This design was run with modified .lib files in place of the original ASAP7 PDK's. Gate delays, capacitances and power were changed (see the excerpt below), so these are not the results of the original ASAP7. The PDK's .lef, .gds and wire RC files are unchanged.

### config.mk
export PLATFORM = asap7
export DESIGN_NAME = pc_sequencer_flat
export DESIGN_NICKNAME = d
export VERILOG_FILES = /design/src/rtl/pc_sequencer_if.sv /design/src/rtl/pc_sequencer.sv /design/src/flat_wrapper.sv
export SDC_FILE = /design/constraint.sdc
export NUM_CORES = 1
export LEC_CHECK = 0
export BUFFER_PORTS_ARGS = -buffer_cell BUFx2_ASAP7_75t_R
export CORE_UTILIZATION = 50
export CORNER = WC
export DETAILED_ROUTE_END_ITERATION = 12
export PLACE_DENSITY = 0.8
export SKIP_CTS_REPAIR_TIMING = 1
export SYNTH_ARGS = -nofsm -noshare
export SYNTH_HDL_FRONTEND = slang
export SYNTH_SLANG_ARGS = --single-unit
export TNS_END_PERCENT = 5
export WC_NLDM_LIB_FILES = /design/modified/asap7sc7p5t_AO_RVT_SS_nldm_211120.lib /design/modified/asap7sc7p5t_INVBUF_RVT_SS_nldm_220122.lib /design/modified/asap7sc7p5t_OA_RVT_SS_nldm_211120.lib /design/modified/asap7sc7p5t_SIMPLE_RVT_SS_nldm_211120.lib /design/modified/asap7sc7p5t_SEQ_RVT_SS_nldm_220123.lib
### constraint.sdc
# times in ps, capacitances in fF
create_clock -name clk -period 693 [get_ports clk]
set_input_delay 34.65 -clock clk [delete_from_list [all_inputs] [get_ports clk]]
set_output_delay 34.65 -clock clk [all_outputs]
set_load 3 [all_outputs]
### src/rtl/pc_sequencer_if.sv
// Execution-side bus of the program-counter sequencer: instruction/ALU inputs
// toward the sequencer, PC/phase/stack status back to the core.
interface pc_sequencer_if;
    logic [11:0] instIn;
    logic [1:0]  statusPA;
    logic        skipReq;
    logic        pclWe;
    logic [7:0]  pclData;
    logic [10:0] pcOut;
    logic [1:0]  qPhase;
    logic        fetchEn;
    logic        flushOut;
    logic [1:0]  stackDepth;
    logic        stackOvf;
    logic        stackUnf;

    modport master (
        output instIn, statusPA, skipReq, pclWe, pclData,
        input  pcOut, qPhase, fetchEn, flushOut, stackDepth, stackOvf, stackUnf
    );

    modport slave (
        input  instIn, statusPA, skipReq, pclWe, pclData,
        output pcOut, qPhase, fetchEn, flushOut, stackDepth, stackOvf, stackUnf
    );
endinterface

### src/rtl/pc_sequencer.sv
// Four-phase program counter sequencer with a two-level return stack.
// The PC increments at the end of Q1; flow changes are applied at the end of Q4.
module pc_sequencer #(
    parameter logic [10:0] RESET_VECTOR = 11'h7FF
) (
    input  logic            clk,
    input  logic            rst,
    pc_sequencer_if.slave   bus
);
    typedef enum logic [1:0] {
        PH_Q1 = 2'b00,
        PH_Q2 = 2'b01,
        PH_Q3 = 2'b10,
        PH_Q4 = 2'b11
    } phase_t;

    phase_t      r_phase;
    logic [10:0] r_pc;
    logic        r_hold;
    logic        r_flush;
    logic        r_fetch;
    logic [10:0] r_stack1;
    logic [10:0] r_stack2;
    logic [1:0]  r_depth;
    logic        r_ovf;
    logic        r_unf;

    phase_t      w_phase_nxt;
    logic [10:0] w_pc_nxt;
    logic        w_hold_nxt;
    logic        w_flush_nxt;
    logic [10:0] w_stack1_nxt;
    logic [10:0] w_stack2_nxt;
    logic [1:0]  w_depth_nxt;
    logic        w_ovf_nxt;
    logic        w_unf_nxt;

    logic        w_is_goto;
    logic        w_is_call;
    logic        w_is_ret;

    assign w_is_goto = (bus.instIn[11:9] == 3'b101);
    assign w_is_call = (bus.instIn[11:8] == 4'b1001);
    assign w_is_ret  = (bus.instIn[11:8] == 4'b1000);

    // Next-state: phase rotation, Q1 increment, Q4 flow decode with priority
    always_comb begin
        w_phase_nxt  = r_phase;
        w_pc_nxt     = r_pc;
        w_hold_nxt   = r_hold;
        w_flush_nxt  = r_flush;
        w_stack1_nxt = r_stack1;
        w_stack2_nxt = r_stack2;
        w_depth_nxt  = r_depth;
        w_ovf_nxt    = r_ovf;
        w_unf_nxt    = r_unf;
        case (r_phase)
            PH_Q1: begin
                w_phase_nxt = PH_Q2;
                w_hold_nxt  = 1'b0;
                if (r_hold) begin
                    w_pc_nxt = r_pc;
                end else begin
                    w_pc_nxt = r_pc + 11'd1;
                end
            end
            PH_Q2: begin
                w_phase_nxt = PH_Q3;
            end
            PH_Q3: begin
                w_phase_nxt = PH_Q4;
            end
            PH_Q4: begin
                w_phase_nxt = PH_Q1;
                // A flushed instruction is a NOP: it only retires the flush.
                if (r_flush) begin
                    w_flush_nxt = 1'b0;
                end else if (w_is_goto) begin
                    w_pc_nxt    = {bus.statusPA, bus.instIn[8:0]};
                    w_hold_nxt  = 1'b1;
                    w_flush_nxt = 1'b1;
                end else if (w_is_call) begin
                    w_pc_nxt     = {bus.statusPA, 1'b0, bus.instIn[7:0]};
                    w_hold_nxt   = 1'b1;
                    w_flush_nxt  = 1'b1;
                    w_stack2_nxt = r_stack1;
                    w_stack1_nxt = r_pc;
                    if (r_depth == 2'd2) begin
                        w_ovf_nxt = 1'b1;
                    end else begin
                        w_depth_nxt = r_depth + 2'd1;
                    end
                end else if (w_is_ret) begin
                    w_pc_nxt     = r_stack1;
                    w_stack1_nxt = r_stack2;
                    w_hold_nxt   = 1'b1;
                    w_flush_nxt  = 1'b1;
                    if (r_depth == 2'd0) begin
                        w_unf_nxt = 1'b1;
                    end else begin
                        w_depth_nxt = r_depth - 2'd1;
                    end
                end else if (bus.pclWe) begin
                    w_pc_nxt    = {bus.statusPA, 1'b0, bus.pclData};
                    w_hold_nxt  = 1'b1;
                    w_flush_nxt = 1'b1;
                end else if (bus.skipReq) begin
                    w_flush_nxt = 1'b1;
                end else begin
                    w_flush_nxt = 1'b0;
                end
            end
            default: begin
                w_phase_nxt = PH_Q1;
            end
        endcase
    end

    // State register; reset parks in Q4 so the first fetch is the reset vector
    always_ff @(posedge clk or negedge rst) begin
        if (!rst) begin
            r_phase  <= PH_Q4;
            r_pc     <= RESET_VECTOR;
            r_hold   <= 1'b0;
            r_flush  <= 1'b1;
            r_fetch  <= 1'b1;
            r_stack1 <= 11'h000;
            r_stack2 <= 11'h000;
            r_depth  <= 2'd0;
            r_ovf    <= 1'b0;
            r_unf    <= 1'b0;
        end else begin
            r_phase  <= w_phase_nxt;
            r_pc     <= w_pc_nxt;
            r_hold   <= w_hold_nxt;
            r_flush  <= w_flush_nxt;
            r_fetch  <= (w_phase_nxt == PH_Q4);
            r_stack1 <= w_stack1_nxt;
            r_stack2 <= w_stack2_nxt;
            r_depth  <= w_depth_nxt;
            r_ovf    <= w_ovf_nxt;
            r_unf    <= w_unf_nxt;
        end
    end

    assign bus.pcOut      = r_pc;
    assign bus.qPhase     = r_phase;
    assign bus.fetchEn    = r_fetch;
    assign bus.flushOut   = r_flush;
    assign bus.stackDepth = r_depth;
    assign bus.stackOvf   = r_ovf;
    assign bus.stackUnf   = r_unf;
endmodule

### src/flat_wrapper.sv
// flat-port wrapper written by rule: the top's interface ports become plain ports
module pc_sequencer_flat 
#(
    parameter logic [10:0] RESET_VECTOR = 11'h7FF
)
  (clk, rst, bus_instIn, bus_statusPA, bus_skipReq, bus_pclWe, bus_pclData, bus_pcOut, bus_qPhase, bus_fetchEn, bus_flushOut, bus_stackDepth, bus_stackOvf, bus_stackUnf);
  pc_sequencer_if bus_i ();
  input  logic clk;
  input  logic rst;
  input wire logic [$bits(bus_i.instIn)-1:0] bus_instIn;
  input wire logic [$bits(bus_i.statusPA)-1:0] bus_statusPA;
  input wire logic [$bits(bus_i.skipReq)-1:0] bus_skipReq;
  input wire logic [$bits(bus_i.pclWe)-1:0] bus_pclWe;
  input wire logic [$bits(bus_i.pclData)-1:0] bus_pclData;
  output wire logic [$bits(bus_i.pcOut)-1:0] bus_pcOut;
  output wire logic [$bits(bus_i.qPhase)-1:0] bus_qPhase;
  output wire logic [$bits(bus_i.fetchEn)-1:0] bus_fetchEn;
  output wire logic [$bits(bus_i.flushOut)-1:0] bus_flushOut;
  output wire logic [$bits(bus_i.stackDepth)-1:0] bus_stackDepth;
  output wire logic [$bits(bus_i.stackOvf)-1:0] bus_stackOvf;
  output wire logic [$bits(bus_i.stackUnf)-1:0] bus_stackUnf;
  assign bus_i.instIn = bus_instIn;
  assign bus_i.statusPA = bus_statusPA;
  assign bus_i.skipReq = bus_skipReq;
  assign bus_i.pclWe = bus_pclWe;
  assign bus_i.pclData = bus_pclData;
  assign bus_pcOut = bus_i.pcOut;
  assign bus_qPhase = bus_i.qPhase;
  assign bus_fetchEn = bus_i.fetchEn;
  assign bus_flushOut = bus_i.flushOut;
  assign bus_stackDepth = bus_i.stackDepth;
  assign bus_stackOvf = bus_i.stackOvf;
  assign bus_stackUnf = bus_i.stackUnf;
  pc_sequencer #(.RESET_VECTOR(RESET_VECTOR)) u_core (.clk(clk), .rst(rst), .bus(bus_i));
endmodule
### asap7_excerpts/config.mk
# Excerpt of asap7/config.mk
# The design's config.mk overrides what is set with ?=.
export DONT_USE_CELLS          = *x1p*_ASAP7* *xp*_ASAP7*
export DONT_USE_CELLS          += SDF* ICG*
export PLACE_DENSITY ?= 0.60
export MIN_ROUTING_LAYER       ?= M2
export MIN_CLK_ROUTING_LAYER   ?= M4
export MAX_ROUTING_LAYER       ?= M7
### asap7_excerpts/tech.lef
# Excerpt of asap7/lef/asap7_tech_1x_201209.lef
LAYER M1
  TYPE ROUTING ;
  DIRECTION VERTICAL ;
  PITCH 0.036 ;
  WIDTH 0.018 ;
END M1
LAYER M2
  TYPE ROUTING ;
  DIRECTION HORIZONTAL ;
  WIDTH 0.018 ;
  PITCH 0.045 0.036 ;
END M2
LAYER M3
  TYPE ROUTING ;
  DIRECTION VERTICAL ;
  PITCH 0.036 ;
  WIDTH 0.018 ;
END M3
LAYER M4
  TYPE ROUTING ;
  DIRECTION HORIZONTAL ;
  PITCH 0.048 ;
  WIDTH 0.024 ;
END M4
LAYER M5
  TYPE ROUTING ;
  DIRECTION VERTICAL ;
  PITCH 0.048 ;
  WIDTH 0.024 ;
END M5
LAYER M6
  TYPE ROUTING ;
  DIRECTION HORIZONTAL ;
  PITCH 0.064 ;
  WIDTH 0.032 ;
END M6
LAYER M7
  TYPE ROUTING ;
  DIRECTION VERTICAL ;
  PITCH 0.064 ;
  WIDTH 0.032 ;
  TYPE ROUTING ;
  DIRECTION VERTICAL ;
END M7
# Excerpt of asap7/lef/asap7sc7p5t_28_R_1x_220121a.lef
SITE asap7sc7p5t
  CLASS CORE ;
  SIZE 0.054 BY 0.270 ;
END asap7sc7p5t
### asap7_excerpts/setRC.tcl
# Excerpt of asap7/setRC.tcl
# Resistance in kohm and capacitance in fF, per um of wire. Final timing uses extracted values instead.
set_layer_rc -layer M2 -resistance 4.62311E-02 -capacitance 1.84542E-01
set_layer_rc -layer M3 -resistance 3.63251E-02 -capacitance 1.53955E-01
set_layer_rc -layer M4 -resistance 2.03083E-02 -capacitance 1.89434E-01
set_layer_rc -layer M5 -resistance 1.93005E-02 -capacitance 1.71593E-01
set_layer_rc -layer M6 -resistance 1.18619E-02 -capacitance 1.76146E-01
set_layer_rc -layer M7 -resistance 1.25311E-02 -capacitance 1.47030E-01
set_wire_rc -signal -resistance 3.23151E-02 -capacitance 1.73323E-01
set_wire_rc -clock -resistance 5.13971E-02 -capacitance 1.44549E-01
### asap7_excerpts/modified/cells.lib
/* modified .lib: these are not the original PDK's values */
/* An excerpt, not the whole library; the values are the modified ones that the flow read. Cells:
   for some kinds of gate, the type with the most instances after synthesis of the first run. It
   also covers part of the worst setup path after synthesis of the first run. Some of that path's
   arcs have their delay table, with only the index points near the path's slews and loads. Of an
   arc's conditions, only those that set its delay on the path are kept. The other tables are
   samples, cut to their first index points. All files have the units and conditions of the first.
   Everything else is left out. */
/* /design/modified/asap7sc7p5t_AO_RVT_SS_nldm_211120.lib (modified) */
library (asap7sc7p5t_AO_RVT_SS_nldm_211120) {
  delay_model : table_lookup;
  capacitive_load_unit (1,ff);
  leakage_power_unit : "1pW";
  time_unit : "1ps";
  voltage_unit : "1V";
  nom_voltage : 0.63;
  lu_table_template (delay_template_7x7_x1) {
    variable_1 : input_net_transition;
    variable_2 : total_output_net_capacitance;
  }
  power_lut_template (power_template_7x7_x1) {
    variable_1 : input_transition_time;
    variable_2 : total_output_net_capacitance;
  }
  cell (AO21x1_ASAP7_75t_R) {
    area : 0.08748;
    leakage_power () {
      value : 1675.35;
    }
    pin (Y) {
      direction : output;
      function : "(A1 * A2) + (B)";
      internal_power () {
        related_pin : "B";
        when : "(!A1 * !A2)";
        rise_power (power_template_7x7_x1) {
          index_1 ("5, 10, 20");
          index_2 ("0.72, 1.44, 2.88");
          values ( \
            "0.0685309, 0.0707791, 0.0724972", \
            "0.0665458, 0.068881, 0.0707614", \
            "0.062896, 0.0649621, 0.0673016" \
          );
        }
      }
    }
    pin (A1) {
      direction : input;
      capacitance : 0.493926;
    }
    pin (A2) {
      direction : input;
      capacitance : 0.507122;
    }
    pin (B) {
      direction : input;
      capacitance : 0.507975;
    }
  }
  cell (AO221x1_ASAP7_75t_R) {
    area : 0.1458;
    pin (Y) {
      direction : output;
      function : "(A1 * A2) + (B1 * B2) + (C)";
      timing () {
        related_pin : "C";
        timing_sense : positive_unate;
        timing_type : combinational;
        when : "(A1 * !A2 * B1 * !B2)";
        cell_fall (delay_template_7x7_x1) {
          index_1 ("20, 40, 80");
          index_2 ("0.72, 1.44");
          values ( \
            "49.8657, 55.6368", \
            "54.4924, 60.2539", \
            "62.7867, 68.7493" \
          );
        }
      }
    }
    pin (A1) {
      direction : input;
      capacitance : 0.419669;
    }
    pin (A2) {
      direction : input;
      capacitance : 0.388481;
    }
    pin (B1) {
      direction : input;
      capacitance : 0.46431;
    }
    pin (B2) {
      direction : input;
      capacitance : 0.433019;
    }
    pin (C) {
      direction : input;
      capacitance : 0.429979;
    }
  }
}
/* /design/modified/asap7sc7p5t_INVBUF_RVT_SS_nldm_220122.lib (modified) */
library (asap7sc7p5t_INVBUF_RVT_SS_nldm_211120) {
  lu_table_template (delay_template_7x7_x1) {
    variable_1 : input_net_transition;
    variable_2 : total_output_net_capacitance;
  }
  cell (BUFx2_ASAP7_75t_R) {
    area : 0.0729;
    leakage_power () {
      value : 1206.98;
    }
    pin (Y) {
      direction : output;
      function : "A";
    }
    pin (A) {
      direction : input;
      capacitance : 0.491305;
    }
  }
  cell (BUFx3_ASAP7_75t_R) {
    area : 0.08748;
    pin (Y) {
      direction : output;
      function : "A";
      timing () {
        related_pin : "A";
        timing_sense : positive_unate;
        timing_type : combinational;
        cell_fall (delay_template_7x7_x1) {
          index_1 ("10, 20, 40");
          index_2 ("2.88, 5.76, 11.52");
          values ( \
            "43.2368, 51.4153, 65.9042", \
            "48.5406, 56.7391, 71.2401", \
            "58.5848, 66.8141, 81.3092" \
          );
        }
      }
    }
    pin (A) {
      direction : input;
      capacitance : 0.570076;
    }
  }
  cell (BUFx6f_ASAP7_75t_R) {
    area : 0.1458;
    pin (Y) {
      direction : output;
      function : "A";
      timing () {
        related_pin : "A";
        timing_sense : positive_unate;
        timing_type : combinational;
        cell_fall (delay_template_7x7_x1) {
          index_1 ("40, 80");
          index_2 ("2.88, 5.76, 11.52");
          values ( \
            "51.7488, 56.6895, 64.8327", \
            "66.44, 71.7522, 80.3813" \
          );
        }
      }
    }
    pin (A) {
      direction : input;
      capacitance : 1.08566;
    }
  }
  cell (INVx1_ASAP7_75t_R) {
    area : 0.04374;
    leakage_power () {
      value : 403.08;
    }
    pin (Y) {
      direction : output;
      function : "!A";
      timing () {
        related_pin : "A";
        timing_sense : negative_unate;
        timing_type : combinational;
        cell_rise (delay_template_7x7_x1) {
          index_1 ("5, 10, 20");
          index_2 ("0.72, 1.44, 2.88");
          values ( \
            "12.5194, 18.4254, 30.0872", \
            "14.7489, 20.6956, 32.3708", \
            "19.1646, 25.2363, 36.9377" \
          );
        }
      }
    }
    pin (A) {
      direction : input;
      capacitance : 0.706095;
    }
  }
}
/* /design/modified/asap7sc7p5t_OA_RVT_SS_nldm_211120.lib (modified) */
library (asap7sc7p5t_OA_RVT_SS_nldm_211120) {
  lu_table_template (delay_template_7x7_x1) {
    variable_1 : input_net_transition;
    variable_2 : total_output_net_capacitance;
  }
  power_lut_template (power_template_7x7_x1) {
    variable_1 : input_transition_time;
    variable_2 : total_output_net_capacitance;
  }
  cell (OAI21x1_ASAP7_75t_R) {
    area : 0.11664;
    leakage_power () {
      value : 992.789;
    }
    pin (Y) {
      direction : output;
      function : "(!A1 * !A2) + (!B)";
      timing () {
        related_pin : "B";
        timing_sense : negative_unate;
        timing_type : combinational;
        when : "(!A1 * A2)";
        cell_rise (delay_template_7x7_x1) {
          index_1 ("10, 20, 40, 80");
          index_2 ("0.72, 1.44");
          values ( \
            "15.1032, 18.7909", \
            "19.8218, 24.3087", \
            "26.1654, 32.4321", \
            "34.0162, 42.8944" \
          );
        }
      }
      internal_power () {
        related_pin : "B";
        when : "(!A1 * A2)";
        rise_power (power_template_7x7_x1) {
          index_1 ("5, 10, 20");
          index_2 ("0.72, 1.44, 2.88");
          values ( \
            "0.213457, 0.216127, 0.218471", \
            "0.209663, 0.212328, 0.216106", \
            "0.204546, 0.208136, 0.210654" \
          );
        }
      }
    }
    pin (A1) {
      direction : input;
      capacitance : 0.98711;
    }
    pin (A2) {
      direction : input;
      capacitance : 0.839392;
    }
    pin (B) {
      direction : input;
      capacitance : 1.12086;
    }
  }
}
/* /design/modified/asap7sc7p5t_SIMPLE_RVT_SS_nldm_211120.lib (modified) */
library (asap7sc7p5t_SIMPLE_RVT_SS_nldm_211120) {
  lu_table_template (delay_template_7x7_x1) {
    variable_1 : input_net_transition;
    variable_2 : total_output_net_capacitance;
  }
  cell (AND3x1_ASAP7_75t_R) {
    area : 0.08748;
    leakage_power () {
      value : 934.836;
    }
    pin (Y) {
      direction : output;
      function : "(A * B * C)";
      timing () {
        related_pin : "A";
        timing_sense : positive_unate;
        timing_type : combinational;
        cell_rise (delay_template_7x7_x1) {
          index_1 ("5, 10");
          index_2 ("0.72, 1.44");
          values ( \
            "39.1592, 46.2829", \
            "40.6374, 47.719" \
          );
        }
      }
    }
    pin (A) {
      direction : input;
      capacitance : 0.532208;
    }
    pin (B) {
      direction : input;
      capacitance : 0.495799;
    }
    pin (C) {
      direction : input;
      capacitance : 0.495033;
    }
  }
  cell (NAND2x1_ASAP7_75t_R) {
    area : 0.08748;
    leakage_power () {
      value : 836.318;
    }
    pin (Y) {
      direction : output;
      function : "(!A) + (!B)";
      timing () {
        related_pin : "A";
        timing_sense : negative_unate;
        timing_type : combinational;
        cell_rise (delay_template_7x7_x1) {
          index_1 ("5, 10");
          index_2 ("0.72, 1.44, 2.88");
          values ( \
            "25.3616, 33.4034, 49.1482", \
            "28.1474, 36.2583, 52.0684" \
          );
        }
      }
    }
    pin (A) {
      direction : input;
      capacitance : 0.82316;
    }
    pin (B) {
      direction : input;
      capacitance : 0.822755;
    }
  }
  cell (NOR2x1_ASAP7_75t_R) {
    area : 0.08748;
    leakage_power () {
      value : 879.144;
    }
    pin (Y) {
      direction : output;
      function : "(!A * !B)";
      timing () {
        related_pin : "A";
        timing_sense : negative_unate;
        timing_type : combinational;
        cell_rise (delay_template_7x7_x1) {
          index_1 ("5, 10, 20");
          index_2 ("0.72, 1.44, 2.88");
          values ( \
            "15.1997, 20.2683, 30.2949", \
            "16.9787, 22.0849, 32.1527", \
            "20.0584, 25.2028, 35.3318" \
          );
        }
      }
    }
    pin (A) {
      direction : input;
      capacitance : 0.893195;
    }
    pin (B) {
      direction : input;
      capacitance : 0.907871;
    }
  }
  cell (OR3x1_ASAP7_75t_R) {
    area : 0.08748;
    leakage_power () {
      value : 697.009;
    }
    pin (Y) {
      direction : output;
      function : "(A) + (B) + (C)";
    }
    pin (A) {
      direction : input;
      capacitance : 0.472294;
    }
    pin (B) {
      direction : input;
      capacitance : 0.439377;
    }
    pin (C) {
      direction : input;
      capacitance : 0.439825;
    }
  }
  cell (OR4x1_ASAP7_75t_R) {
    area : 0.10206;
    pin (Y) {
      direction : output;
      function : "(A) + (B) + (C) + (D)";
      timing () {
        related_pin : "C";
        timing_sense : positive_unate;
        timing_type : combinational;
        cell_fall (delay_template_7x7_x1) {
          index_1 ("10, 20, 40, 80");
          index_2 ("1.44, 2.88");
          values ( \
            "66.9347, 77.6356", \
            "68.9081, 79.6125", \
            "72.5674, 83.2845", \
            "79.4682, 90.2465" \
          );
        }
      }
    }
    pin (A) {
      direction : input;
      capacitance : 0.47643;
    }
    pin (B) {
      direction : input;
      capacitance : 0.438497;
    }
    pin (C) {
      direction : input;
      capacitance : 0.435034;
    }
    pin (D) {
      direction : input;
      capacitance : 0.451454;
    }
  }
  cell (TIEHIx1_ASAP7_75t_R) {
    area : 0.04374;
    leakage_power () {
      value : 0.654542;
    }
    pin (H) {
      direction : output;
      function : "1";
    }
  }
  cell (XNOR2x2_ASAP7_75t_R) {
    area : 0.16038;
    leakage_power () {
      value : 3739.15;
    }
    pin (Y) {
      direction : output;
      function : "(A * B) + (!A * !B)";
      timing () {
        related_pin : "A";
        timing_sense : positive_unate;
        timing_type : combinational;
        when : "B";
        cell_rise (delay_template_7x7_x1) {
          index_1 ("5, 10");
          index_2 ("1.44, 2.88");
          values ( \
            "52.206, 61.8406", \
            "54.3725, 64.0106" \
          );
        }
      }
    }
    pin (A) {
      direction : input;
      capacitance : 0.75784;
    }
    pin (B) {
      direction : input;
      capacitance : 0.721384;
    }
  }
}
/* /design/modified/asap7sc7p5t_SEQ_RVT_SS_nldm_220123.lib (modified) */
library (asap7sc7p5t_SEQ_RVT_SS_nldm_220123) {
  lu_table_template (delay_template_7x7) {
    variable_1 : input_net_transition;
    variable_2 : total_output_net_capacitance;
  }
  power_lut_template (passive_power_template_7x1) {
    variable_1 : input_transition_time;
  }
  cell (DFFASRHQNx1_ASAP7_75t_R) {
    area : 0.37908;
    leakage_power () {
      value : 2322.55;
    }
    pin (QN) {
      direction : output;
      function : "IQN";
      timing () {
        related_pin : "CLK";
        timing_sense : non_unate;
        timing_type : rising_edge;
        cell_fall (delay_template_7x7) {
          index_1 ("5, 10, 20");
          index_2 ("0.72, 1.44, 2.88");
          values ( \
            "116.501, 130.063, 150.646", \
            "119.157, 132.75, 153.338", \
            "124.525, 138.083, 158.678" \
          );
        }
      }
    }
    pin (CLK) {
      direction : input;
      capacitance : 0.429642;
      internal_power () {
        when : "(!D * !RESETN * !SETN * !QN)";
        rise_power (passive_power_template_7x1) {
          index_1 ("5, 10, 20");
          values ( \
            "0.15071, 0.149594, 0.147826" \
          );
        }
      }
    }
    pin (D) {
      direction : input;
      capacitance : 0.522533;
    }
    pin (RESETN) {
      direction : input;
      capacitance : 0.696985;
    }
    pin (SETN) {
      direction : input;
      capacitance : 1.01615;
    }
    ff (IQN,IQNN) {
      clear : "!SETN";
      clocked_on : "CLK";
      next_state : "!D";
      preset : "!RESETN";
    }
  }
}
# results with the modified .lib
* Use of the excerpt's cells after synthesis of the first run
** Cells by type
- DFFASRHQNx1 :: number 42, total area 15.921 um2
- INVx1 :: number 26, total area 1.137 um2
- AO21x1 :: number 19, total area 1.662 um2
- AND3x1 :: number 17, total area 1.487 um2
- OAI21x1 :: number 13, total area 1.516 um2
- AO221x1 :: number 12, total area 1.750 um2
- NOR2x1 :: number 10, total area 0.875 um2
- BUFx2 :: number 10, total area 0.729 um2
- OR3x1 :: number 9, total area 0.787 um2
- OR4x1 :: number 6, total area 0.612 um2
- NAND2x1 :: number 6, total area 0.525 um2
- BUFx3 :: number 4, total area 0.350 um2
- BUFx6f :: number 3, total area 0.437 um2
- XNOR2x2 :: number 1, total area 0.160 um2
- TIEHIx1 :: number 1, total area 0.044 um2
- types not in the excerpt (20) :: number 68, total area 8.194 um2
- total :: number 247, total area 36.188 um2

* Slew, load and delay along the worst setup path after synthesis of the first run
No wires, ideal clock.
** Launch
- Path kind :: register to register
- Launch clock arrival :: 0.0 ps
** Arc by arc
- DFFASRHQNx1 :: timing arc CLK to QN, transitions rise to fall, input transition 0.0 ps, fanout 2, output load 1.60 fF, arc delay 129.7 ps
- BUFx6f :: timing arc A to Y, transitions fall to fall, input transition 67.5 ps, fanout 7, output load 5.44 fF, arc delay 66.5 ps
- OR2x2 :: timing arc A to Y, transitions fall to fall, input transition 27.2 ps, fanout 1, output load 0.57 fF, arc delay 40.3 ps
- BUFx3 :: timing arc A to Y, transitions fall to fall, input transition 18.4 ps, fanout 9, output load 4.27 fF, arc delay 51.6 ps
- OR4x1 :: timing arc C to Y, transitions fall to fall, input transition 31.5 ps, fanout 4, output load 1.86 fF, arc delay 74.1 ps
- BUFx3 :: timing arc A to Y, transitions fall to fall, input transition 37.5 ps, fanout 10, output load 4.97 fF, arc delay 63.3 ps
- AO221x1 :: timing arc C to Y, transitions fall to fall, input transition 35.2 ps, fanout 1, output load 1.12 fF, arc delay 56.6 ps
- OAI21x1 :: timing arc B to Y, transitions fall to rise, input transition 26.1 ps, fanout 1, output load 0.52 fF, arc delay 20.4 ps
** At the end point
- Arrival time :: 502.5 ps
- Data required time :: 629.5 ps
- Slack :: 127.0 ps

# results with the modified .lib
==> results of run 1 <==
## cell families (layout without fill, tap and decap cells)
group	after synthesis	in the layout
compound gates	89	89
xor+xnor	2	2
buf+inv	44	109
flops	42	42
other cells	1	42
simple gates	69	69
## layout make-up
type / count / area (µm²) / share of cell area (%)
multi-input combinational: 160 / 17.3 / 39.1
sequential: 42 / 15.9 / 36.0
timing repair buffer: 75 / 5.61 / 12.7
tie: 42 / 1.84 / 4.15
tap: 62 / 1.81 / 4.09
inverter: 26 / 1.14 / 2.57
clock buffer: 7 / 0.554 / 1.25
clock inverter: 1 / 0.0583 / 0.132
## report_power, final
group / total (µW) / internal (µW) / leakage, µW / switching [µW]
clock: 25.7 / 8.09 / 0.00523 / 17.6
combinational: 51.0 / 22.7 / 0.228 / 28.1
sequential: 61.9 / 47.5 / 0.0633 / 14.3
total: 139 / 78.3 / 0.296 / 60.0
## state kept, by name (all words and copies together) (netlist names)
register and flops:
u_core.bus.pcOut 11, u_core.r_stack1 11, u_core.r_stack2 11, u_core.bus.qPhase 2, u_core.bus.stackDepth 2, u_core.bus.fetchEn 1, u_core.bus.flushOut 1, u_core.bus.stackOvf 1
u_core.bus.stackUnf 1, u_core.r_hold 1
## routing by layer
layer / vias up / track usage, %
M1: 1051 / -
M2: 1582 / 21.4
M3: 211 / 17.3
M4: 20 / 3.05
M5: 0 / 2.22
M6: 0 / 0
M7: - / 0
## worst paths after layout
path                            slack, ps                       startpoint                                    to  cells after the start
worst max register to register         45   u_core.bus.qPhase[1]$_DFF_PN1_  u_core.bus.stackDepth[1]$_DFFE_PN0P_                      5
max in group asynchronous             543                              rst       u_core.bus.pcOut[5]$_DFFE_PN1P_                      4
worst max-delay path                   45   u_core.bus.qPhase[1]$_DFF_PN1_  u_core.bus.stackDepth[1]$_DFFE_PN0P_                      5
worst min-delay path                    5                  bus_statusPA[0]       u_core.bus.pcOut[9]$_DFFE_PN1P_                      5
worst min register to register        112  u_core.r_stack2[10]$_DFFE_PN0P_       u_core.r_stack2[10]$_DFFE_PN0P_                      1
min in group asynchronous              13                              rst             u_core.r_hold$_DFFE_PN0P_                      4
## critical path: stages (launching register included)
cell,delay (ps)
DFFASRHQNx1,211
NOR2x2,94
AND5x2,133
NAND2x1,52
OA21x2,77
OAI22x1,32
## through the flow
| stage | setup WS (ps) | cells |
|---|---|---|
| final | 44.8 | 415 |
| after global routing | 21.2 | 415 |
| after CTS | 46.0 | 393 |
| after detailed placement | 61.6 | 385 |
| after global placement | 77.3 | 385 |
| after floorplan | 127 | 288 |
## layout by cell type, fill, tap and decap left out
cell	synthesis	final
OR4x1	6	6
INVx2	0	1
TIEHIx1	1	42
NOR2x2	1	1
AO221x1	12	12
AOI21x1	17	17
OR2x2	4	4
AND2x4	1	1
AO32x1	4	4
OA211x2	4	4
BUFx4f	0	1
OA22x2	1	1
BUFx2	10	71
AOI22x1	2	2
NOR2x1	10	10
INVx1	26	26
AO21x1	19	19
AND5x2	1	1
AND4x1	4	4
AO22x1	2	2
AND3x1	17	17
OA21x2	10	10
DFFASRHQNx1	42	42
BUFx3	4	10
XOR2x2	1	1
OR5x1	1	1
OR3x1	9	9
XNOR2x2	1	1
AO22x2	1	1
AND2x2	7	7
OR2x6	1	1
OAI21x1	13	13
OAI22x1	4	4
NAND2x1	6	6
NAND3x1	1	1
==> flow_metrics.py, run 1 <==
metrics = {
    "yosys": {
        "synth_area_um2": 36.2,
        "synth_top_cell_by_area": "DFFASRHQNx1",
        "synth_comb_area_leader": "compound AO/OA/AOI/OAI gates",
        "syn_inst": 247,
        "ys.flop_type": "DFFASRHQNx1",
        "yosysMostFrequentCell": "DFFASRHQNx1",
        "ys_top_cells_by_count": "42 x DFFASRHQNx1, 26 x INVx1, 19 x AO21x1",
        "syn-mean-instance-area_um2": 0.147,
        "synth-compound-area-share_pct": 28.4,
        "yosys.area.top_type_share_pct": 44.0,
        "ys_seq_elements": 42,
        "netlist-cell-type-count": 35,
        "synth_area_leaders": "DFFASRHQNx1 44%, AOI21x1 5.5%, AO221x1 4.8%",
        "synth_simple_gate_area_share_pct": 18.5,
        "synth-xor-area-share_pct": 0.886,
        "yosysWarnings": 1,
        "synthAdderAreaFrac_pct": 0,
        "yosysSeqAreaShare_pct": 44.0,
        "synthArstFlopShare_pct": 100,
    },
    "routing": {
        "wirelength_um": 799,
        "vias": 2864,
        "drc": 0,
        "drt-m2-wl_um": 290,
        "wl_m3_um": 397,
        "drt-initial-drc-count": 62,
        "via_per_inst": 6.90,
        "dr.pass1.iters": 4,
        "wire_per_inst_um": 1.93,
        "wl_m4_um": 92,
        "final_antenna_net_count": 0,
        "routed.top_layer": "M5",
    },
    "setup_path": {
        "startpoint_type": "register",
        "worstSetupPathType": "register to register",
        "critPathCaptureType": "register",
        "arrival_ps": 722,
        "cp.required_ps": 767,
        "worstPathMaxFanout": 19,
    },
    "clocking": {
        "path_clk_slew_ps": 80,
        "cts_buffers": 5,
        "clock-sinks": 42,
        "clock_latency_ps": 123,
        "cts_root_buf": "BUFx2",
        "cts_tree": "built",
        "cts_max_level": 2,
        "cts.path.max_buffers": 2,
    },
    "global_routing": {
        "grt_usage_pct": 8.98,
        "grt_pass1_wl_um": 1280,
        "grt_max_degree": 30,
        "grt_pass1_vias": 2573,
        "gr-total-overflow": 0,
    },
    "placement": {
        "gp_congestion": 0.570,
        "dpl.hpwl_um": 586,
        "port-buffer-count": 44,
        "place_area_um2": 42.0,
    },
    "finish": {
        "final_nets": 378,
        "drive_above_1_share_pct": 32.9,
        "design_area_um2": 44.2,
        "fillers": 381,
        "utilization_pct": 62.3,
        "n_antenna_cell": 0,
        "syn_to_final_growth_pct": 22.2,
    },
    "timing": {
        "setup_viol": 0,
        "tightest_slew_ps": 205,
        "final-max-slew-violation-count": 0,
        "final_hold_viol_count": 0,
        "rsz0062_at_grt": "false",
        "finalCriticalPeriod_ps": 648,
        "final.period_utilization_pct": 93.5,
        "max_freq_mhz": 1540,
        "final.setup.tns_ps": 0,
        "finClkSkew_ps": 13.3,
        "slew_headroom_pct": 36.0,
        "hold_slack_ps": 5.02,
    },
    "floorplan": {
        "fp.dieH_um": 10.5,
        "dieArea_um2": 110,
        "row_count": 31,
        "die_width_um": 10.5,
        "start_util_pct": 51.0,
        "io_pins": 45,
        "core_area_um2": 71.0,
    },
    "pwr": {
        "powerDensity_nw_per_um2": 3130,
        "p_leak_uw": 0.296,
        "power.total_uw": 139,
        "peakVddDrop_uv": 864,
    },
    "flow_run": {
        "maxCapViolations": 0,
    },
    "run_status": {
        "status": "finished clean",
    },
    "min_path": {
        "hp-class": "input pin to register",
    },
}
No activity file was read; power rests on OpenSTA's default activity.
==> inputs of run 2 (changes only) <==
--- a/config.mk
+++ b/config.mk
@@ -9,6 +9,7 @@
 export CORE_UTILIZATION = 50
 export CORNER = WC
 export DETAILED_ROUTE_END_ITERATION = 12
+export HOLD_SLACK_MARGIN = 12.0
 export PLACE_DENSITY = 0.8
 export SKIP_CTS_REPAIR_TIMING = 1
 export SYNTH_ARGS = -nofsm -noshare
# results with the modified .lib
==> flow_metrics.py, run 2 (same netlist as run 1, synthesis figures left out) <==
metrics = {
    "finish": {
        "syn_to_final_growth_pct": 23.2,
        "layout_commonest_cell": "BUFx2",
        "n_antenna_cell": 0,
        "fillers": 379,
        "drive_above_1_share_pct": 33.8,
        "most-common-layout-cells": "76 x BUFx2, 42 x DFFASRHQNx1, 42 x TIEHIx1, 26 x INVx1, 19 x AO21x1",
        "fin_cells": 420,
        "final_nets": 383,
        "design_area_um2": 44.6,
    },
    "clocking": {
        "cts_root_buf": "BUFx2",
        "cts.path.max_buffers": 2,
        "cts_max_level": 2,
        "cts_buffers": 5,
        "cts_tree": "built",
        "path_clk_slew_ps": 87,
        "clock_latency_ps": 123,
        "clock-sinks": 42,
    },
    "timing": {
        "finalCriticalPeriod_ps": 647,
        "layout_setup_ws_ps": 46.2,
        "final_hold_viol_count": 0,
        "final.setup.tns_ps": 0,
        "final-max-slew-violation-count": 0,
        "slew_headroom_pct": 36.5,
        "rsz0062_at_grt": "false",
        "finClkSkew_ps": 14.5,
        "setup_viol": 0,
        "final.period_utilization_pct": 93.3,
        "max_freq_mhz": 1550,
        "tightest_slew_ps": 203,
    },
    "routing": {
        "wl_m3_um": 404,
        "vias": 2880,
        "wire_per_inst_um": 1.92,
        "wl_m4_um": 99,
        "drc": 0,
        "wirelength_um": 805,
        "drt-initial-drc-count": 58,
        "drt-m2-wl_um": 282,
        "final_antenna_net_count": 0,
        "via_per_inst": 6.86,
        "dr.pass1.iters": 4,
    },
    "floorplan": {
        "dieArea_um2": 110,
        "fp.dieH_um": 10.5,
        "core_area_um2": 71.0,
        "io_pins": 45,
        "row_count": 31,
        "die_width_um": 10.5,
        "start_util_pct": 51.0,
    },
    "placement": {
        "place_area_um2": 42.0,
        "gp_congestion": 0.570,
        "dpl.hpwl_um": 586,
        "dp.cells": 385,
        "port-buffer-count": 44,
        "dp_slack_ps": 61.6,
    },
    "setup_path": {
        "crit_chain": "NOR2x2 > AND5x2 > NAND2x1 > BUFx3 > AOI21x1",
        "critPathMaxStageDelay_ps": 210,
        "critPathSlowestCell": "DFFASRHQNx1",
        "arrival_ps": 728,
        "worstPathMaxFanout": 19,
        "crit_buf_inv": 1,
        "worstSetupPathType": "register to register",
        "cp.required_ps": 774,
        "crit_family": "simple AND/OR/NAND/NOR gates",
        "startpoint_type": "register",
        "critPathCaptureType": "register",
    },
    "global_routing": {
        "grt_usage_pct": 8.98,
        "grt_pass1_vias": 2573,
        "gr-total-overflow": 0,
        "grt_pass1_wl_um": 1280,
        "grt_max_degree": 30,
    },
    "min_path": {
        "hp-class": "input pin to register",
    },
    "pwr": {
        "powerDensity_nw_per_um2": 3120,
        "peakVddDrop_uv": 864,
        "p_leak_uw": 0.299,
    },
    "run_status": {
        "status": "finished clean",
    },
    "flow_run": {
        "maxCapViolations": 0,
    },
}
==> run 2: cell count changes in the layout (fill, tap and decap cells not counted), sizes merged <==
cell and delta:
BUF +5
==> run 2: report_power, final <==
part           internal (µW)  leakage [µW]  total [µW]  switching (µW)
Clock                   8.08       0.00523        25.5            17.4
Combinational           23.2         0.231        51.7            28.2
Sequential              47.5        0.0633        61.9            14.4
==> run 2: metal layers <==
| layer | track usage [%] | vias to the layer above | part of all wire [%] |
|---|---|---|---|
| M7 | 0 | - | 0 |
| M6 | 0 | 0 | 0 |
| M5 | 2.22 | 0 | 2.4 |
| M4 | 3.05 | 19 | 12 |
| M3 | 17.3 | 226 | 50 |
| M2 | 21.4 | 1574 | 35 |
| M1 | - | 1061 | - |
==> run 2: area by class of cell <==
cell class	instances	area, µm²	area share [%]
clock buffers	7	0.554	1.24
clock inverters	1	0.0583	0.131
inverters	26	1.14	2.55
multi-input cells	160	17.3	38.8
flip-flops and latches	42	15.9	35.7
well taps	62	1.81	4.05
tie cells	42	1.84	4.12
repair buffers	80	5.98	13.4
==> run 2: worst min-delay path, stage by stage <==
cell and delay (ps):
BUFx2 35, NAND2x1 29, OA211x2 59, OR3x1 29, AOI22x1 15
==> run 2: per-stage QoR <==
stage	power (µW)	hold WS, ps	utilization, %
CTS	136	-113	60.1
global placement	110	46.8	59.2
detailed placement	111	48.0	59.2
global route	145	14.7	62.9
floorplan	93.3	-27.5	-
finish	139	19.9	62.9
==> run 2: worst paths after layout <==
kind                                                startpoint                               to  slack [ps]  cells past startpoint
worst min register to register  u_core.r_stack2[2]$_DFFE_PN0P_   u_core.r_stack2[2]$_DFFE_PN0P_         112                      1
worst min-delay path                             bus_instIn[1]  u_core.bus.pcOut[1]$_DFFE_PN1P_          20                      5
min in group asynchronous                                  rst        u_core.r_hold$_DFFE_PN0P_          55                      5
worst max register to register  u_core.bus.qPhase[1]$_DFF_PN1_   u_core.r_stack2[6]$_DFFE_PN0P_          46                      5
worst max-delay path            u_core.bus.qPhase[1]$_DFF_PN1_   u_core.r_stack2[6]$_DFFE_PN0P_          46                      5
max in group asynchronous                                  rst  u_core.bus.pcOut[5]$_DFFE_PN1P_         503                      5
==> inputs of run 3 (changes only) <==
--- a/config.mk
+++ b/config.mk
@@ -6,11 +6,11 @@
 export NUM_CORES = 1
 export LEC_CHECK = 0
 export BUFFER_PORTS_ARGS = -buffer_cell BUFx2_ASAP7_75t_R
-export CORE_UTILIZATION = 50
+export CORE_UTILIZATION = 52
 export CORNER = WC
 export DETAILED_ROUTE_END_ITERATION = 12
 export HOLD_SLACK_MARGIN = 12.0
-export PLACE_DENSITY = 0.8
+export PLACE_DENSITY = 0.83
 export SKIP_CTS_REPAIR_TIMING = 1
 export SYNTH_ARGS = -nofsm -noshare
 export SYNTH_HDL_FRONTEND = slang
# results with the modified .lib
==> flow_metrics.py, run 3 (same netlist as run 1, synthesis figures left out) <==
metrics = {
    "run_status": {
        "status": "finished clean",
    },
    "floorplan": {
        "core_area_um2": 67.4,
        "start_util_pct": 53.7,
        "row_count": 30,
        "fp.dieH_um": 10.3,
        "io_pins": 45,
        "die_width_um": 10.3,
        "dieArea_um2": 107,
    },
    "timing": {
        "setup_viol": 0,
        "max_freq_mhz": 1610,
        "layout_setup_ws_ps": 72.3,
        "rsz0062_at_grt": "false",
        "tightest_slew_ps": 178,
        "final.setup.tns_ps": 0,
        "final-max-slew-violation-count": 0,
        "finalCriticalPeriod_ps": 621,
        "finClkSkew_ps": 12.1,
        "final.period_utilization_pct": 89.6,
        "final_hold_viol_count": 0,
        "slew_headroom_pct": 44.3,
    },
    "pwr": {
        "peakVddDrop_uv": 902,
        "power.total_uw": 139,
        "powerDensity_nw_per_um2": 3120,
        "p_leak_uw": 0.300,
    },
    "finish": {
        "design_area_um2": 44.5,
        "fillers": 378,
        "n_antenna_cell": 0,
        "syn_to_final_growth_pct": 23.0,
        "multi_input_area_um2": 17.3,
        "regArea_um2": 15.9,
        "drive_above_1_share_pct": 33.6,
        "final_nets": 382,
        "layout_commonest_cell": "BUFx2",
        "fin_cells": 417,
        "most-common-layout-cells": "75 x BUFx2, 42 x DFFASRHQNx1, 42 x TIEHIx1, 26 x INVx1, 19 x AO21x1",
    },
    "clocking": {
        "path_clk_slew_ps": 86,
        "cts_root_buf": "BUFx2",
        "cts_buffers": 5,
        "clock-sinks": 42,
        "cts_tree": "built",
        "clock_latency_ps": 124,
        "cts.path.max_buffers": 2,
        "cts_max_level": 2,
    },
    "min_path": {
        "min_from": "bus_pclData[5]",
        "hold_end": "u_core.bus.pcOut[5]$_DFFE_PN1P_",
        "hp-class": "input pin to register",
        "hold_depth": 5,
    },
    "global_routing": {
        "gr-total-overflow": 0,
        "grt_pass1_wl_um": 1280,
        "grt_max_degree": 32,
        "grt_usage_pct": 9.34,
        "grt_pass1_vias": 2592,
    },
    "setup_path": {
        "critPathCaptureType": "register",
        "rr_startpoint": "u_core.bus.qPhase[0]$_DFF_PN1_",
        "worstSetupPathType": "register to register",
        "startpoint_type": "register",
        "reg2reg_depth": 5,
        "r2r-end": "u_core.r_stack1[9]$_DFFE_PN0P_",
        "cp.required_ps": 771,
        "worstPathMaxFanout": 18,
        "regToRegSetupSlack_ps": 72,
        "arrival_ps": 698,
    },
    "routing": {
        "drc": 0,
        "drt-m2-wl_um": 262,
        "wl_m4_um": 111,
        "wirelength_um": 826,
        "via_per_inst": 7.02,
        "vias": 2929,
        "drt-initial-drc-count": 108,
        "final_antenna_net_count": 0,
        "dr.pass1.iters": 4,
        "wire_per_inst_um": 1.98,
        "wl_m3_um": 420,
    },
    "placement": {
        "dp_slack_ps": 105,
        "port-buffer-count": 44,
        "gp_congestion": 0.554,
        "place_area_um2": 42.0,
        "dp.cells": 383,
        "dpl.hpwl_um": 596,
    },
    "flow_run": {
        "maxCapViolations": 0,
    },
}
## run 3: cell types whose count changed in the layout (fill, tap and decap cells not counted), sizes merged
cell	before	now
BUF	87	86
## run 3: how the worst max path moves through the flow
stage / startpoint / endpoint / slack, ps / cells after the start
2_1_floorplan: u_core.bus.qPhase[0]$_DFF_PN1_ / u_core.r_stack1[4]$_DFFE_PN0P_ / 127 / 7
3_3_place_gp: u_core.bus.qPhase[1]$_DFF_PN1_ / u_core.bus.stackDepth[0]$_DFFE_PN0P_ / 112 / 5
3_5_place_dp: u_core.bus.qPhase[0]$_DFF_PN1_ / u_core.r_stack1[9]$_DFFE_PN0P_ / 105 / 5
4_1_cts: u_core.bus.qPhase[0]$_DFF_PN1_ / u_core.r_stack1[9]$_DFFE_PN0P_ / 85 / 5
5_1_grt: u_core.bus.qPhase[1]$_DFF_PN1_ / u_core.bus.pcOut[2]$_DFFE_PN1P_ / 60 / 7
6_report: u_core.bus.qPhase[0]$_DFF_PN1_ / u_core.r_stack1[9]$_DFFE_PN0P_ / 72 / 5
## run 3: metrics by stage
step                utilization (%)  hold slack [ps]
finish                         66.1             17.7
global route                   66.1             12.3
CTS                            63.2            -87.1
detailed placement             62.3             73.8
global placement               62.3             74.0
floorplan                         -            -27.5
## run 3: metal layers
layer	vias up	share of wire, %	track usage, %
M1	1059	-	-
M2	1584	32	21.0
M3	254	51	18.9
M4	32	13	2.51
M5	0	3.9	3.12
M6	0	0	0
M7	-	0	0
## run 3: power breakdown
group	switching (µW)	internal (µW)	total, µW	leakage [µW]
combinational	28.6	23.2	52.0	0.232
clock	18.1	7.50	25.6	0.00483
sequential	13.7	47.5	61.3	0.0633
total	60.3	78.2	139	0.300
## run 3: area by class of cell
cell class / count / area share, %
Clock buffer: 7 / 1.15
Clock inverter: 1 / 0.164
Inverter: 26 / 2.55
Multi-Input combinational cell: 160 / 38.9
Sequential cell: 42 / 35.8
Tap cell: 60 / 3.93
Tie cell: 42 / 4.13
Timing Repair Buffer: 79 / 13.4
## run 3: worst max-delay path: stages (launching register included)
cell,delay [ps]
DFFASRHQNx1,182
BUFx3,81
OR2x2,79
OR4x1,129
AO221x1,75
OAI21x1,23
